Note: the PDK is modified. The flow below ran on ASAP7 with modified .lib files, in which the cells' delays, pin capacitances and power were randomly rescaled. The results are therefore not those of the original ASAP7. The other PDK files (.lef, .gds, wire RC) are unchanged.

===== src/rtl/mem_line_xfer.sv =====
// mem_line_xfer
//   Cache-side initiator for the external memory request/response protocol.
//   Turns one line-sized fill (read) or writeback (write) command into
//   LINE_BEATS single-beat memory transactions. Fill responses may return in
//   any order and are reassembled into done_rdata by the low tag bits.
//
// Ports
//   clk, reset_n                  clock (posedge), asynchronous active-low reset
//   cmd_valid / cmd_ready         line command handshake (ready only when idle)
//   cmd_write                     1 = writeback, 0 = fill
//   cmd_line_addr                 line address; beat address = {line, beat}
//   cmd_wdata / cmd_wmask         writeback line and byte enables (beat 0 in LSBs)
//   done_valid                    one-cycle completion pulse
//   done_rdata                    assembled fill line
//   mem_req_valid/ready/rw/addr/tag               request channel
//   mem_req_data_valid/ready/bits/mask            write data channel
//   mem_resp_valid/tag/data                       response channel (no backpressure)
module mem_line_xfer #(
  parameter int MEM_DATA_BITS = 128,
  parameter int MEM_ADDR_BITS = 28,
  parameter int MEM_TAG_BITS  = 5,
  parameter int LINE_BEATS    = 4,
  parameter logic [MEM_TAG_BITS-1:0] TAG_BASE = '0
) (
  input  logic                                   clk,
  input  logic                                   reset_n,
  input  logic                                   cmd_valid,
  output logic                                   cmd_ready,
  input  logic                                   cmd_write,
  input  logic [MEM_ADDR_BITS-$clog2(LINE_BEATS)-1:0] cmd_line_addr,
  input  logic [LINE_BEATS*MEM_DATA_BITS-1:0]    cmd_wdata,
  input  logic [LINE_BEATS*MEM_DATA_BITS/8-1:0]  cmd_wmask,
  output logic                                   done_valid,
  output logic [LINE_BEATS*MEM_DATA_BITS-1:0]    done_rdata,
  output logic                                   mem_req_valid,
  input  logic                                   mem_req_ready,
  output logic                                   mem_req_rw,
  output logic [MEM_ADDR_BITS-1:0]               mem_req_addr,
  output logic [MEM_TAG_BITS-1:0]                mem_req_tag,
  output logic                                   mem_req_data_valid,
  input  logic                                   mem_req_data_ready,
  output logic [MEM_DATA_BITS-1:0]               mem_req_data_bits,
  output logic [MEM_DATA_BITS/8-1:0]             mem_req_data_mask,
  input  logic                                   mem_resp_valid,
  input  logic [MEM_TAG_BITS-1:0]                mem_resp_tag,
  input  logic [MEM_DATA_BITS-1:0]               mem_resp_data
);

  localparam int BW  = $clog2(LINE_BEATS);
  localparam int LAW = MEM_ADDR_BITS - BW;
  localparam int MB  = MEM_DATA_BITS / 8;

  localparam logic [BW-1:0]              LAST_BEAT = BW'(LINE_BEATS - 1);
  localparam logic [BW:0]                FULL_CNT  = (BW+1)'(LINE_BEATS);
  localparam logic [MEM_TAG_BITS-BW-1:0] TAG_HI    = TAG_BASE[MEM_TAG_BITS-1:BW];

  localparam logic [2:0] S_IDLE    = 3'd0;
  localparam logic [2:0] S_WR_REQ  = 3'd1;
  localparam logic [2:0] S_WR_DATA = 3'd2;
  localparam logic [2:0] S_RD_REQ  = 3'd3;
  localparam logic [2:0] S_RD_WAIT = 3'd4;
  localparam logic [2:0] S_DONE    = 3'd5;

  logic [2:0]                          state;
  logic [BW-1:0]                       beat;
  logic [BW:0]                         rcnt;
  logic [LAW-1:0]                      line;
  logic [LINE_BEATS*MEM_DATA_BITS-1:0] wdata;
  logic [LINE_BEATS*MB-1:0]            wmask;

  logic          resp_hit;
  logic [BW-1:0] resp_idx;
  logic [BW:0]   rcnt_next;
  logic          rd_full;
  logic          last_beat;

  // Only responses carrying this engine's upper tag bits count, and only
  // while a fill is in flight.
  assign resp_hit  = mem_resp_valid
                   && ((state == S_RD_REQ) || (state == S_RD_WAIT))
                   && (mem_resp_tag[MEM_TAG_BITS-1:BW] == TAG_HI);
  assign resp_idx  = mem_resp_tag[BW-1:0];
  assign rcnt_next = rcnt + {{BW{1'b0}}, resp_hit};
  assign rd_full   = (rcnt_next == FULL_CNT);
  assign last_beat = (beat == LAST_BEAT);

  always_ff @(posedge clk or negedge reset_n) begin
    if (!reset_n) begin
      state      <= S_IDLE;
      beat       <= '0;
      rcnt       <= '0;
      done_rdata <= '0;
    end else begin
      if (resp_hit) begin
        done_rdata[resp_idx*MEM_DATA_BITS +: MEM_DATA_BITS] <= mem_resp_data;
        rcnt <= rcnt_next;
      end
      case (state)
        S_IDLE: begin
          if (cmd_valid) begin
            beat  <= '0;
            rcnt  <= '0;
            state <= cmd_write ? S_WR_REQ : S_RD_REQ;
          end
        end
        S_WR_REQ: begin
          if (mem_req_ready) state <= S_WR_DATA;
        end
        S_WR_DATA: begin
          if (mem_req_data_ready) begin
            if (last_beat) begin
              state <= S_DONE;
            end else begin
              beat  <= beat + 1'b1;
              state <= S_WR_REQ;
            end
          end
        end
        S_RD_REQ: begin
          if (mem_req_ready) begin
            beat <= beat + 1'b1;
            // A fast memory could complete the line while the last request
            // is still being accepted; skip RD_WAIT in that case.
            if (last_beat) state <= rd_full ? S_DONE : S_RD_WAIT;
          end
        end
        S_RD_WAIT: begin
          if (rd_full) state <= S_DONE;
        end
        S_DONE: begin
          state <= S_IDLE;
        end
        default: begin
          state <= S_IDLE;
        end
      endcase
    end
  end

  // Command payload is captured only on acceptance; it never reaches an
  // output outside the states that qualify it, so it needs no reset.
  always_ff @(posedge clk) begin
    if ((state == S_IDLE) && cmd_valid) begin
      line  <= cmd_line_addr;
      wdata <= cmd_wdata;
      wmask <= cmd_wmask;
    end
  end

  // All outputs are decoded from registered state, so they hold steady while
  // waiting on a handshake and drop to zero immediately on reset.
  always_comb begin
    cmd_ready          = (state == S_IDLE);
    done_valid         = (state == S_DONE);
    mem_req_valid      = 1'b0;
    mem_req_rw         = 1'b0;
    mem_req_addr       = '0;
    mem_req_tag        = '0;
    mem_req_data_valid = 1'b0;
    mem_req_data_bits  = '0;
    mem_req_data_mask  = '0;
    if ((state == S_WR_REQ) || (state == S_RD_REQ)) begin
      mem_req_valid = 1'b1;
      mem_req_rw    = (state == S_WR_REQ);
      mem_req_addr  = {line, beat};
      mem_req_tag   = {TAG_HI, beat};
    end
    if (state == S_WR_DATA) begin
      mem_req_data_valid = 1'b1;
      mem_req_data_bits  = wdata[beat*MEM_DATA_BITS +: MEM_DATA_BITS];
      mem_req_data_mask  = wmask[beat*MB +: MB];
    end
  end

endmodule


===== config.mk =====
export PLATFORM = asap7
export DESIGN_NAME = mem_line_xfer
export DESIGN_NICKNAME = d
export VERILOG_FILES = /design/src/rtl/mem_line_xfer.sv
export SDC_FILE = /design/constraint.sdc
export NUM_CORES = 1
export LEC_CHECK = 0
export BUFFER_PORTS_ARGS = -buffer_cell BUFx2_ASAP7_75t_R
export CORE_ASPECT_RATIO = 0.5
export CORE_MARGIN = 2
export CORE_UTILIZATION = 25
export CORNER = TC
export DETAILED_ROUTE_END_ITERATION = 8
export GPL_ROUTABILITY_DRIVEN = 0
export GPL_TIMING_DRIVEN = 0
export HOLD_SLACK_MARGIN = 2.0
export PLACE_DENSITY = 0.46
export SYNTH_ARGS = -nofsm -noshare
export SYNTH_HDL_FRONTEND = slang
export SYNTH_SLANG_ARGS = --single-unit
export TC_NLDM_LIB_FILES = /design/modified/asap7sc7p5t_AO_RVT_TT_nldm_211120.lib /design/modified/asap7sc7p5t_INVBUF_RVT_TT_nldm_220122.lib /design/modified/asap7sc7p5t_OA_RVT_TT_nldm_211120.lib /design/modified/asap7sc7p5t_SIMPLE_RVT_TT_nldm_211120.lib /design/modified/asap7sc7p5t_SEQ_RVT_TT_nldm_220123.lib

===== constraint.sdc =====
# times in ps, capacitances in fF
create_clock -name clk -period 610 [get_ports clk]
set_input_delay 30.5 -clock clk [delete_from_list [all_inputs] [get_ports clk]]
set_output_delay 30.5 -clock clk [all_outputs]
set_load 1 [all_outputs]

===== asap7_excerpts/config.mk =====
# Some lines of asap7/config.mk
# The design's config.mk overrides what is set with ?=.
export DONT_USE_CELLS          = *x1p*_ASAP7* *xp*_ASAP7*
export DONT_USE_CELLS          += SDF* ICG*
export PLACE_DENSITY ?= 0.60
export MIN_ROUTING_LAYER       ?= M2
export MIN_CLK_ROUTING_LAYER   ?= M4
export MAX_ROUTING_LAYER       ?= M7

===== asap7_excerpts/tech.lef =====
# Some lines of asap7/lef/asap7_tech_1x_201209.lef
LAYER M2
  TYPE ROUTING ;
  DIRECTION HORIZONTAL ;
  WIDTH 0.018 ;
  PITCH 0.045 0.036 ;
END M2
LAYER M3
  TYPE ROUTING ;
  DIRECTION VERTICAL ;
  PITCH 0.036 ;
  WIDTH 0.018 ;
END M3
LAYER M4
  TYPE ROUTING ;
  DIRECTION HORIZONTAL ;
  PITCH 0.048 ;
  WIDTH 0.024 ;
END M4
LAYER M5
  TYPE ROUTING ;
  DIRECTION VERTICAL ;
  PITCH 0.048 ;
  WIDTH 0.024 ;
END M5
LAYER M6
  TYPE ROUTING ;
  DIRECTION HORIZONTAL ;
  PITCH 0.064 ;
  WIDTH 0.032 ;
END M6
LAYER M7
  TYPE ROUTING ;
  DIRECTION VERTICAL ;
  PITCH 0.064 ;
  WIDTH 0.032 ;
  TYPE ROUTING ;
  DIRECTION VERTICAL ;
END M7
# Some lines of asap7/lef/asap7sc7p5t_28_R_1x_220121a.lef
SITE asap7sc7p5t
  CLASS CORE ;
  SIZE 0.054 BY 0.270 ;
END asap7sc7p5t

===== asap7_excerpts/setRC.tcl =====
# Some lines of asap7/setRC.tcl
# kohm/um and fF/um, for estimates until the routed wires are extracted.
set_layer_rc -layer M2 -resistance 4.62311E-02 -capacitance 1.84542E-01
set_layer_rc -layer M3 -resistance 3.63251E-02 -capacitance 1.53955E-01
set_layer_rc -layer M4 -resistance 2.03083E-02 -capacitance 1.89434E-01
set_layer_rc -layer M5 -resistance 1.93005E-02 -capacitance 1.71593E-01
set_layer_rc -layer M6 -resistance 1.18619E-02 -capacitance 1.76146E-01
set_layer_rc -layer M7 -resistance 1.25311E-02 -capacitance 1.47030E-01
set_wire_rc -signal -resistance 3.23151E-02 -capacitance 1.73323E-01
set_wire_rc -clock -resistance 5.13971E-02 -capacitance 1.44549E-01

===== asap7_excerpts/modified/cells.lib =====
/* Modified .lib (not the original ASAP7 values) */
/* Excerpt of the modified library that the flow read. It holds, for a selection of cell families,
   the type with the most total area after synthesis of run 1. Some cells of the worst setup path
   after synthesis of run 1 are included. Delay tables are given for some arcs of that path, cut to
   the rows and columns near its slews and loads. Further tables are examples, with their first few
   index points only. Units and nominal conditions, the same in each file, are given once.
   Everything else is left out. */
/* /design/modified/asap7sc7p5t_AO_RVT_TT_nldm_211120.lib (modified) */
library (asap7sc7p5t_AO_RVT_TT_nldm_211120) {
  delay_model : table_lookup;
  capacitive_load_unit (1,ff);
  leakage_power_unit : "1pW";
  time_unit : "1ps";
  voltage_unit : "1V";
  nom_voltage : 0.7;
  lu_table_template (delay_template_7x7_x1) {
    variable_1 : input_net_transition;
    variable_2 : total_output_net_capacitance;
  }
  power_lut_template (power_template_7x7_x1) {
    variable_1 : input_transition_time;
    variable_2 : total_output_net_capacitance;
  }
  cell (AO21x1_ASAP7_75t_R) {
    area : 0.08748;
    leakage_power () {
      value : 106.773;
    }
    pin (Y) {
      direction : output;
      function : "(A1 * A2) + (B)";
      max_capacitance : 46.08;
      internal_power () {
        related_pin : "B";
        when : "(!A1 * !A2)";
        rise_power (power_template_7x7_x1) {
          index_1 ("5, 10, 20");
          index_2 ("0.72, 1.44");
          values ( \
            "0.0626646, 0.0651781", \
            "0.0600854, 0.0624569", \
            "0.0575583, 0.059557" \
          );
        }
      }
    }
    pin (A1) {
      direction : input;
      capacitance : 0.594947;
    }
    pin (A2) {
      direction : input;
      capacitance : 0.609921;
    }
    pin (B) {
      direction : input;
      capacitance : 0.610689;
    }
  }
  cell (AO21x2_ASAP7_75t_R) {
    area : 0.10206;
    pin (Y) {
      direction : output;
      function : "(A1 * A2) + (B)";
      max_capacitance : 92.16;
      timing () {
        related_pin : "A2";
        timing_sense : positive_unate;
        timing_type : combinational;
        cell_rise (delay_template_7x7_x1) {
          index_1 ("20, 40, 80");
          index_2 ("1.44, 2.88, 5.76");
          values ( \
            "29.8498, 34.3073, 41.9114", \
            "36.2754, 40.7273, 48.385", \
            "44.7289, 49.2607, 56.9881" \
          );
        }
      }
    }
    pin (A1) {
      direction : input;
      capacitance : 0.595283;
    }
    pin (A2) {
      direction : input;
      capacitance : 0.611826;
    }
    pin (B) {
      direction : input;
      capacitance : 0.612517;
    }
  }
}
/* /design/modified/asap7sc7p5t_INVBUF_RVT_TT_nldm_220122.lib (modified) */
library (asap7sc7p5t_INVBUF_RVT_TT_nldm_211120) {
  lu_table_template (delay_template_7x7_x1) {
    variable_1 : input_net_transition;
    variable_2 : total_output_net_capacitance;
  }
  cell (BUFx2_ASAP7_75t_R) {
    area : 0.0729;
    leakage_power () {
      value : 223.739;
    }
    pin (Y) {
      direction : output;
      function : "A";
      max_capacitance : 92.16;
    }
    pin (A) {
      direction : input;
      capacitance : 0.683877;
    }
  }
  cell (BUFx3_ASAP7_75t_R) {
    area : 0.08748;
    pin (Y) {
      direction : output;
      function : "A";
      max_capacitance : 92.16;
      timing () {
        related_pin : "A";
        timing_sense : positive_unate;
        timing_type : combinational;
        cell_rise (delay_template_7x7_x1) {
          index_1 ("20, 40");
          index_2 ("2.88, 5.76, 11.52, 23.04");
          values ( \
            "27.3247, 32.3532, 41.7134, 60.154", \
            "33.6828, 38.7954, 48.2736, 66.6944" \
          );
        }
      }
    }
    pin (A) {
      direction : input;
      capacitance : 0.805875;
    }
  }
  cell (INVx1_ASAP7_75t_R) {
    area : 0.04374;
    leakage_power () {
      value : 49.624;
    }
    pin (Y) {
      direction : output;
      function : "!A";
      max_capacitance : 46.08;
    }
    pin (A) {
      direction : input;
      capacitance : 0.638526;
    }
  }
  cell (INVx2_ASAP7_75t_R) {
    area : 0.05832;
    pin (Y) {
      direction : output;
      function : "!A";
      max_capacitance : 92.16;
      timing () {
        related_pin : "A";
        timing_sense : negative_unate;
        timing_type : combinational;
        cell_rise (delay_template_7x7_x1) {
          index_1 ("40, 80, 160");
          index_2 ("2.88, 5.76");
          values ( \
            "14.661, 20.3022", \
            "19.8871, 27.8132", \
            "26.9993, 38.152" \
          );
        }
      }
    }
    pin (A) {
      direction : input;
      capacitance : 1.22859;
    }
  }
}
/* /design/modified/asap7sc7p5t_OA_RVT_TT_nldm_211120.lib (modified) */
library (asap7sc7p5t_OA_RVT_TT_nldm_211120) {
  lu_table_template (delay_template_7x7_x1) {
    variable_1 : input_net_transition;
    variable_2 : total_output_net_capacitance;
  }
  cell (OA211x2_ASAP7_75t_R) {
    area : 0.11664;
    leakage_power () {
      value : 205.98;
    }
    pin (Y) {
      direction : output;
      function : "(A1 * B * C) + (A2 * B * C)";
      max_capacitance : 92.16;
    }
    pin (A1) {
      direction : input;
      capacitance : 0.556425;
    }
    pin (A2) {
      direction : input;
      capacitance : 0.589275;
    }
    pin (B) {
      direction : input;
      capacitance : 0.448946;
    }
    pin (C) {
      direction : input;
      capacitance : 0.461078;
    }
  }
  cell (OA21x2_ASAP7_75t_R) {
    area : 0.10206;
    pin (Y) {
      direction : output;
      function : "(A1 * B) + (A2 * B)";
      max_capacitance : 92.16;
      timing () {
        related_pin : "A1";
        timing_sense : positive_unate;
        timing_type : combinational;
        cell_rise (delay_template_7x7_x1) {
          index_1 ("20, 40");
          index_2 ("2.88, 5.76, 11.52");
          values ( \
            "22.9884, 27.97, 37.1555", \
            "27.3924, 32.3606, 41.5957" \
          );
        }
      }
    }
    pin (A1) {
      direction : input;
      capacitance : 0.63234;
    }
    pin (A2) {
      direction : input;
      capacitance : 0.666776;
    }
    pin (B) {
      direction : input;
      capacitance : 0.652826;
    }
  }
}
/* /design/modified/asap7sc7p5t_SIMPLE_RVT_TT_nldm_211120.lib (modified) */
library (asap7sc7p5t_SIMPLE_RVT_TT_nldm_211120) {
  lu_table_template (delay_template_7x7_x1) {
    variable_1 : input_net_transition;
    variable_2 : total_output_net_capacitance;
  }
  power_lut_template (power_template_7x7_x1) {
    variable_1 : input_transition_time;
    variable_2 : total_output_net_capacitance;
  }
  cell (AND3x1_ASAP7_75t_R) {
    area : 0.08748;
    leakage_power () {
      value : 151.14;
    }
    pin (Y) {
      direction : output;
      function : "(A * B * C)";
      max_capacitance : 46.08;
    }
    pin (A) {
      direction : input;
      capacitance : 0.548472;
    }
    pin (B) {
      direction : input;
      capacitance : 0.514304;
    }
    pin (C) {
      direction : input;
      capacitance : 0.51363;
    }
  }
  cell (AND3x2_ASAP7_75t_R) {
    area : 0.10206;
    pin (Y) {
      direction : output;
      function : "(A * B * C)";
      max_capacitance : 92.16;
      timing () {
        related_pin : "B";
        timing_sense : positive_unate;
        timing_type : combinational;
        cell_rise (delay_template_7x7_x1) {
          index_1 ("10, 20, 40");
          index_2 ("1.44, 2.88, 5.76, 11.52");
          values ( \
            "37.4868, 42.9447, 52.0026, 67.9038", \
            "40.4811, 45.9159, 54.9657, 70.876", \
            "46.1626, 51.6224, 60.6767, 76.5295" \
          );
        }
      }
    }
    pin (A) {
      direction : input;
      capacitance : 0.549126;
    }
    pin (B) {
      direction : input;
      capacitance : 0.512249;
    }
    pin (C) {
      direction : input;
      capacitance : 0.543226;
    }
  }
  cell (NAND2x1_ASAP7_75t_R) {
    area : 0.08748;
    leakage_power () {
      value : 100.359;
    }
    pin (Y) {
      direction : output;
      function : "(!A) + (!B)";
      max_capacitance : 46.08;
      timing () {
        related_pin : "A";
        timing_sense : negative_unate;
        timing_type : combinational;
        cell_rise (delay_template_7x7_x1) {
          index_1 ("5, 10");
          index_2 ("0.72, 1.44, 2.88");
          values ( \
            "8.71676, 11.2067, 16.0632", \
            "10.1577, 12.7294, 17.5696" \
          );
        }
      }
    }
    pin (A) {
      direction : input;
      capacitance : 1.19812;
    }
    pin (B) {
      direction : input;
      capacitance : 1.1983;
    }
  }
  cell (NOR2x1_ASAP7_75t_R) {
    area : 0.08748;
    leakage_power () {
      value : 89.4485;
    }
    pin (Y) {
      direction : output;
      function : "(!A * !B)";
      max_capacitance : 46.08;
      timing () {
        related_pin : "A";
        timing_sense : negative_unate;
        timing_type : combinational;
        cell_rise (delay_template_7x7_x1) {
          index_1 ("5, 10, 20");
          index_2 ("0.72, 1.44, 2.88");
          values ( \
            "11.5852, 15.0874, 21.9867", \
            "13.4621, 16.9919, 23.9271", \
            "16.4421, 20.3699, 27.3423" \
          );
        }
      }
      internal_power () {
        related_pin : "B";
        rise_power (power_template_7x7_x1) {
          index_1 ("5, 10");
          index_2 ("0.72, 1.44");
          values ( \
            "0.143691, 0.146507", \
            "0.139135, 0.143469" \
          );
        }
      }
    }
    pin (A) {
      direction : input;
      capacitance : 1.0314;
    }
    pin (B) {
      direction : input;
      capacitance : 1.0477;
    }
  }
  cell (OR2x2_ASAP7_75t_R) {
    area : 0.08748;
    leakage_power () {
      value : 199.747;
    }
    pin (Y) {
      direction : output;
      function : "(A) + (B)";
      max_capacitance : 92.16;
      timing () {
        related_pin : "A";
        timing_sense : positive_unate;
        timing_type : combinational;
        cell_rise (delay_template_7x7_x1) {
          index_1 ("5, 10, 20");
          index_2 ("1.44, 2.88");
          values ( \
            "19.2508, 22.761", \
            "21.0864, 24.6132", \
            "24.59, 28.0713" \
          );
        }
      }
    }
    pin (A) {
      direction : input;
      capacitance : 0.496583;
    }
    pin (B) {
      direction : input;
      capacitance : 0.510349;
    }
  }
  cell (TIEHIx1_ASAP7_75t_R) {
    area : 0.04374;
    leakage_power () {
      value : 1.3854;
    }
    pin (H) {
      direction : output;
      function : "1";
    }
  }
  cell (XNOR2x2_ASAP7_75t_R) {
    area : 0.16038;
    leakage_power () {
      value : 272.018;
    }
    pin (Y) {
      direction : output;
      function : "(A * B) + (!A * !B)";
      max_capacitance : 92.16;
      timing () {
        related_pin : "A";
        timing_sense : positive_unate;
        timing_type : combinational;
        when : "B";
        cell_rise (delay_template_7x7_x1) {
          index_1 ("5, 10");
          index_2 ("1.44, 2.88, 5.76");
          values ( \
            "15.6409, 18.2805, 22.8136", \
            "16.4655, 19.1048, 23.6388" \
          );
        }
      }
    }
    pin (A) {
      direction : input;
      capacitance : 1.36172;
    }
    pin (B) {
      direction : input;
      capacitance : 1.31649;
    }
  }
}
/* /design/modified/asap7sc7p5t_SEQ_RVT_TT_nldm_220123.lib (modified) */
library (asap7sc7p5t_SEQ_RVT_TT_nldm_220123) {
  lu_table_template (delay_template_7x7) {
    variable_1 : input_net_transition;
    variable_2 : total_output_net_capacitance;
  }
  power_lut_template (passive_power_template_7x1) {
    variable_1 : input_transition_time;
  }
  cell (DFFASRHQNx1_ASAP7_75t_R) {
    area : 0.37908;
    leakage_power () {
      value : 530.941;
    }
    pin (QN) {
      direction : output;
      function : "IQN";
      max_capacitance : 46.08;
      timing () {
        related_pin : "CLK";
        timing_sense : non_unate;
        timing_type : rising_edge;
        cell_fall (delay_template_7x7) {
          index_1 ("5, 10, 20");
          index_2 ("5.76, 11.52");
          values ( \
            "63.7098, 80.7854", \
            "65.0759, 82.1553", \
            "67.7328, 84.8136" \
          );
        }
      }
    }
    pin (CLK) {
      direction : input;
      capacitance : 0.486044;
      internal_power () {
        when : "(!D * !RESETN * !SETN * !QN)";
        rise_power (passive_power_template_7x1) {
          index_1 ("5, 10");
          values ( \
            "0.176229, 0.174311" \
          );
        }
      }
    }
    pin (D) {
      direction : input;
      capacitance : 0.589763;
    }
    pin (RESETN) {
      direction : input;
      capacitance : 0.776779;
    }
    pin (SETN) {
      direction : input;
      capacitance : 1.13342;
    }
    ff (IQN,IQNN) {
      clear : "!SETN";
      clocked_on : "CLK";
      next_state : "!D";
      preset : "!RESETN";
    }
  }
}

The following results are with the modified .lib, not the original.
# The excerpt's cells in the synthesized netlist of run 1

Cells by type:

| cell type        | number | total area (µm²) |
|---|---|---|
| DFFASRHQNx1      | 520    | 197.122 |
| AO21x1           | 916    | 80.132 |
| NOR2x1           | 597    | 52.226 |
| INVx1            | 815    | 35.648 |
| OA211x2          | 292    | 34.059 |
| AND3x1           | 301    | 26.331 |
| NAND2x1          | 294    | 25.719 |
| BUFx2            | 339    | 24.713 |
| AO21x2           | 200    | 20.412 |
| OA21x2           | 150    | 15.309 |
| BUFx3            | 21     | 1.837 |
| OR2x2            | 4      | 0.350 |
| XNOR2x2          | 2      | 0.321 |
| AND3x2           | 2      | 0.204 |
| INVx2            | 2      | 0.117 |
| TIEHIx1          | 1      | 0.044 |
| other types (14) | 945    | 213.626 |
| total            | 5401   | 728.169 |

# Worst setup path after synthesis of run 1, arc by arc

Ideal clock, no wire load.

Path kind: flip-flop to flip-flop
Clock arrival at the launching flip-flop: 0.0 ps

Arcs:

| cell type   | pins    | edges      | input transition (ps) | load capacitance (fF) | cell delay (ps) |
|---|---|---|---|---|---|
| DFFASRHQNx1 | CLK->QN | rise->fall | 0.0                   | 6.59                  | 64.8 |
| INVx2       | A->Y    | fall->rise | 48.6                  | 3.19                  | 16.4 |
| AND3x2      | B->Y    | rise->rise | 19.0                  | 3.07                  | 46.2 |
| OA21x2      | A1->Y   | rise->rise | 28.1                  | 3.59                  | 26.0 |
| AND3x1      | C->Y    | rise->rise | 17.0                  | 1.54                  | 38.3 |
| BUFx6f      | A->Y    | rise->rise | 25.4                  | 6.15                  | 28.5 |
| BUFx5       | A->Y    | rise->rise | 16.4                  | 10.47                 | 37.9 |
| BUFx3       | A->Y    | rise->rise | 29.5                  | 6.12                  | 36.0 |
| AO21x2      | A2->Y   | rise->rise | 26.8                  | 0.59                  | 29.4 |

Data arrival time: 323.6 ps
Data required time: 594.6 ps
Path slack: 271.0 ps

The following results are with the modified .lib, not the original.
==> results.yml, run 1 <==
power_and_ir_drop:
  power_leakage_nw: 1500
  p_total_mw: 9.67
  max-vdd-ir-drop_v: 0.00385
  power.density_cell_area_mw_per_mm2: 8700
setup_path:
  critical_path.slowest_cell: "BUFx2"
  reg2reg_setup_slack_ps: 147
  worst_path_most_repeated_cell: "BUFx2"
  timing.critical_path.max_delay_family: "buffers and inverters"
  critPathKind: "reg2out"
  max_fo_critical_path: 10
  timing.critical_path.to_type: "output port"
  setup.worst_path.start_class: "register"
  r2r_start: "state[1]$_DFFE_PN0P_"
  critical_path.max_stage_delay_ps: 80
  timing.critical_path.buf_inv: 5
  r2r_cells: 9
  crit_path_dat_ps: 552
  worst-endpoint-required_ps: 580
  r2r_end: "wdata[421]$_DFFE_PP_"
  crit_chain: "BUFx3 > AND3x1 > BUFx2 > BUFx2 > BUFx2 > OA21x2 > BUFx2"
clock_tree:
  clkSlewWorstSetupHoldPaths_ps: 28
  cts-hold-fix-buffers: 1590
  clock_tree.buffer_depth: 3
  numCtsBuffers: 51
  post_cts.repair.setup_buffers: 0
  htree_levels: 2
  cts_sinks: 1122
  clk_latency_ps: 129
  cts_root_buffer: "BUFx16f"
  tritoncts_clock_tree: "built"
synthesis:
  synth_top_flop_cell: "DFFHQNx1"
  yosysUniqueCellTypes: 30
  synthesis.yosys.warnings: 1
  netlist.area_leader.share_pct: 27.1
  synthArstFlopShare_pct: 46.3
  synthesis.area_um2: 728
  syn-instance-count: 5401
  yosysSeqAreaShare_pct: 51.2
  synth_largest_area_cell: "DFFASRHQNx1"
  syn-mean-instance-area_um2: 0.135
  yosys-top-cells-count: "916 x AO21x1, 815 x INVx1, 602 x DFFHQNx1"
  synth.area.top_cells: "DFFASRHQNx1 27%, DFFHQNx1 24%, AO21x1 11%"
  dominant_cell_by_count_in_the_synthesized_netlist: "AO21x1"
  seq_cells_post_synth: 1122
final_layout:
  final_cell_count_no_fill: 10813
  multi_input_area_um2: 281
  diodes: 0
  finalNetCount: 11021
  layout-drive-gt1-share_pct: 54.3
  fillers: 15212
  layout-area-overhead-vs-synth_pct: 52.7
  design_area_mm2: 0.00111
  storage_element_area_um2: 373
global_routing:
  grt_start_max_net_pins: 83
  grt.total_usage_pct: 11.2
  grt_overflow: 0
  first_global_vias: 59555
  grt_first_pass_wirelength_mm: 43.8
timing:
  worstMarginPinSlew_ps: 222
  finalHoldViolCount: 0
  fmax_ghz: 1.72
  fin_worst_skew_ps: 16.3
  slew_violations: 0
  post-route-worst-setup-slack_ps: 27.6
  finalSetupViolations: 0
  min_period_over_period_pct: 95.5
  finalWorstPathRequiredPeriod_ps: 582
  slew_headroom_pct: 30.5
  rsz0062_at_grt: "false"
placed_design:
  place_worst_setup_slack_ps: 165
  post-dp-hpwl_mm: 25.6
  post-place-cells: 7854
  placement.cell_area_um2: 873
  placement.io_buffers: 1432
route:
  drtIter0Drc: 1328
  routed_wl_mm: 34.0
  drtPass1Iterations: 4
  ant_nets: 0
  detail_route.drc_violations: 0
  via_count: 72843
  vias_per_cell: 6.74
  drt-wirelength-per-cell_um: 3.15
floorplanning:
  die-height_um: 42.2
  core.rowCount: 140
  die_x_um: 80.3
  num_io_pins: 1436
  die-area_mm2: 0.00339
  floorplan.initialDensity_pct: 25.3
  core_mm2: 0.00288
run_status:
  outcome: "finished clean"
hold_path:
  hold_class: "in2reg"
  timing.hold.worst_endpoint: "wmask[54]$_DFFE_PP_"
  depth_of_the_worst_hold_timing_path: 6
  hold_start: "cmd_wmask[54]"
run:
  maxCapViolCount: 0
==> worst min-delay path, cell delays in order <==
cell	delay, ps
BUFx2	18
BUFx2	22
BUFx2	21
AND3x1	19
BUFx2	21
AO21x1	21
==> metrics by stage <==
step | TNS [ps] | hold slack (ps) | utilization (%)
after floorplan | 0 | 13.8 | -
after global placement | -373153 | 55.4 | 30.2
after detailed placement | 0 | 55.5 | 30.3
after CTS | 0 | -76.3 | 35.3
after global routing | 0 | -0.318 | 38.6
final | 0 | 7.99 | 38.6
==> layout by cell type (no fill, tap or decap), types with 3 or more instances in the layout <==
cell type / n
AND2x2: 131
AND3x1: 301
AND4x1: 130
AO21x1: 916
AO21x2: 200
BUFx12f: 25
BUFx16f: 5
BUFx2: 4634
BUFx24: 57
BUFx3: 21
BUFx4f: 34
BUFx5: 3
BUFx6f: 14
BUFx8: 5
CKINVDCx11: 3
CKINVDCx6p67: 3
DFFASRHQNx1: 520
DFFHQNx1: 602
INVx1: 819
INVx3: 6
INVx4: 5
INVx5: 4
NAND2x1: 294
NOR2x1: 597
OA211x2: 292
OA21x2: 150
OAI21x1: 3
OR2x2: 4
OR3x1: 4
TIEHIx1: 520
TIELOx1: 3
==> logic make-up (layout without fill, tap and decap cells) <==
group	count (synthesis)	in the layout	share of synthesized area, %
compound gates	1564	1564	20.7
simple gates	1464	1464	17.9
buf+inv	1247	5645	10.2
flops	1122	1122	51.2
other cells	2	523	0.0120
xor+xnor	2	2	0.0441
==> state kept, by name, summed over array words and instances, names as in the netlist <==
register,count
done_rdata,512
wdata,512
wmask,64
line,26
rcnt,3
state,3
beat,2
==> worst max-delay path by stage <==
| stage | startpoint | end | slack [ps] | cells past startpoint |
|---|---|---|---|---|
| after global placement | reset_n | done_rdata[24]$_DFFE_PN0P_ | -827 | 1 |
| after detailed placement | state[0]$_DFFE_PN0P_ | mem_req_data_bits[89] | 165 | 7 |
| final | state[0]$_DFFE_PN0P_ | mem_req_data_bits[94] | 28 | 7 |
| after floorplan | state[2]$_DFFE_PN0P_ | done_rdata[471]$_DFFE_PN0P_ | 271 | 8 |
| after global routing | state[0]$_DFFE_PN0P_ | mem_req_data_bits[89] | 4 | 7 |
| after CTS | state[0]$_DFFE_PN0P_ | mem_req_data_bits[89] | 16 | 7 |
==> layout make-up <==
cell class | instances | share of cell area, %
inverter | 817 | 3.22
clock buffer | 64 | 2.24
multi-input combinational | 3030 | 25.3
timing repair buffer | 4304 | 28.5
clock inverter | 30 | 0.438
buffer | 430 | 3.47
tap | 493 | 1.29
tie | 523 | 2.06
sequential | 1122 | 33.5
==> layer usage <==
| layer | routed length, um | track usage (%) |
|---|---|---|
| M7 | 33 | 0.0985 |
| M6 | 4 | 0.0925 |
| M5 | 2660 | 5.58 |
| M4 | 2700 | 3.30 |
| M3 | 17100 | 23.7 |
| M2 | 11600 | 21.8 |
==> power by group <==
part,internal [mW],total (mW),leakage (nW),switching (mW)
sequential,2.44,3.02,420,0.583
clock,0.716,1.62,69.8,0.903
combinational,2.16,5.02,1010,2.86
No activity file was read; power rests on OpenSTA's default activity.
==> run 2: changes to the inputs <==
Settings changed: CORE_AREA set to 2 2 46.7 46.9, CORE_ASPECT_RATIO 0.5 to unset, CORE_MARGIN 2 to unset, CORE_UTILIZATION 25 to unset, DIE_AREA set to 0 0 48.7 48.9, PLACE_DENSITY 0.46 to 0.61.
The following results are with the modified .lib, not the original.
==> results.yml, run 2 (synthesized netlist as in run 1, its figures left out) <==
setup_path:
  worst-endpoint-required_ps: 580
  timing.critical_path.max_delay_family: "buffers and inverters"
  worst_path_most_repeated_cell: "BUFx2"
  timing.critical_path.buf_inv: 5
  max_fo_critical_path: 10
  reg2reg_setup_slack_ps: 155
  crit_chain: "BUFx3 > AND3x1 > BUFx2 > BUFx2 > BUFx2 > OA21x2 > BUFx2"
  critical_path.max_stage_delay_ps: 76
  setup.worst_path.start_class: "register"
  timing.critical_path.to_type: "output port"
  crit_path_dat_ps: 530
  critical_path.slowest_cell: "BUFx2"
  critPathKind: "reg2out"
timing:
  worstMarginPinSlew_ps: 210
  slew_headroom_pct: 34.4
  finalSetupTns_ps: 0
  finalSetupViolations: 0
  fin_worst_skew_ps: 12.5
  fmax_ghz: 1.78
  slew_violations: 0
  finalHoldViolCount: 0
  rsz0062_at_grt: "false"
  finalWorstPathRequiredPeriod_ps: 560
  min_period_over_period_pct: 91.9
route:
  routed_wl_mm: 32.0
  vias_per_cell: 7.02
  routed-wl-m4_mm: 5.34
  detail_route.wirelength.m2_mm: 9.23
  drt-wirelength-per-cell_um: 3.00
  dr.max_layer_used: "M7"
  drtPass1Iterations: 6
  drtIter0Drc: 1755
  ant_nets: 0
  via_count: 74802
  detail_route.drc_violations: 0
  m3RoutedLength_mm: 15.1
placed_design:
  post-dp-hpwl_mm: 23.6
  placement.cell_area_um2: 871
  post-place-cells: 7774
  placement.io_buffers: 1432
final_layout:
  fillers: 9735
  finish.utilization_pct: 55.5
  layout-drive-gt1-share_pct: 53.9
  diodes: 0
  multi_input_area_um2: 281
  final_cell_count_no_fill: 10651
  biggestRegsByFlops: "done_rdata (512), wdata (512), wmask (64)"
  mostFrequentLayoutCell: "BUFx2"
  finalNetCount: 10938
  layout.cells.most_common_list: "4,549 x BUFx2, 916 x AO21x1, 821 x INVx1"
  layout-area-overhead-vs-synth_pct: 51.4
  design_area_mm2: 0.00110
  storage_element_area_um2: 373
clock_tree:
  clk_latency_ps: 129
  cts-hold-fix-buffers: 1577
  post_cts.repair.setup_buffers: 0
  cts_root_buffer: "BUFx16f"
  clock_tree.buffer_depth: 3
  cts_sinks: 1122
  numCtsBuffers: 53
  clkSlewWorstSetupHoldPaths_ps: 28
  tritoncts_clock_tree: "built"
  htree_levels: 2
power_and_ir_drop:
  p_total_mw: 9.66
  max-vdd-ir-drop_v: 0.00431
  power.density_cell_area_mw_per_mm2: 8760
  power_leakage_nw: 1500
global_routing:
  grt_first_pass_wirelength_mm: 40.9
  grt_overflow: 0
  grt.total_usage_pct: 14.4
  grt_start_max_net_pins: 78
  first_global_vias: 59797
floorplanning:
  core_mm2: 0.00199
  die_x_um: 48.7
  num_io_pins: 1436
  core.rowCount: 165
  die-area_mm2: 0.00238
  floorplan.initialDensity_pct: 36.6
  die-height_um: 48.9
run:
  maxCapViolCount: 0
hold_path:
  hold_class: "in2reg"
run_status:
  outcome: "finished clean"
run 2: final cells by class:
cell class                      count  area share (%)
Sequential cell                  1122            33.8
Timing Repair Buffer             4219            28.1
Multi-Input combinational cell   3030            25.5
Buffer                            430            3.50
Inverter                          817            3.24
Clock buffer                       76            2.46
Tie cell                          523            2.07
Tap cell                          413            1.09
Clock inverter                     21           0.209
run 2: through the flow:
stage	setup WS (ps)	hold slack [ps]
after floorplan	271	13.8
after global placement	-693	56.3
after detailed placement	182	56.7
after CTS	27.2	-71.6
after global routing	35.9	2.85
final	49.5	6.69
run 2: worst paths after layout:
kind	startpoint	endpoint	cells after the start
max	state[0]$_DFFE_PN0P_	mem_req_data_bits[70]	7
min	mem_resp_data[27]	done_rdata[27]$_DFFE_PN0P_	5
max reg2reg	state[1]$_DFFE_PN0P_	wdata[167]$_DFFE_PP_	9
min reg2reg	done_rdata[27]$_DFFE_PN0P_	done_rdata[27]$_DFFE_PN0P_	2
max in group asynchronous	reset_n	done_rdata[215]$_DFFE_PN0P_	9
min in group asynchronous	reset_n	done_rdata[100]$_DFFE_PN0P_	6
run 2: worst register-to-register path, stage delays in order, from the launching register on:
cell	delay, ps
DFFASRHQNx1	52
BUFx2	43
AND3x1	56
BUFx3	53
BUFx3	61
BUFx2	65
AND3x1	41
BUFx2	25
AO21x1	20
BUFx2	24
run 2: routing by layer:
metal / GRT usage (%) / up-vias
M1: - / 26490
M2: 28.6 / 39634
M3: 28.7 / 7309
M4: 7.82 / 1343
M5: 5.78 / 18
M6: 0 / 8
M7: 0 / -
run 2: power breakdown:
part           internal (mW)  switching (mW)  total, mW
logic                   2.15            2.84       5.00
registers               2.44           0.620       3.06
clock network          0.756           0.851       1.61
total                   5.35            4.31       9.66
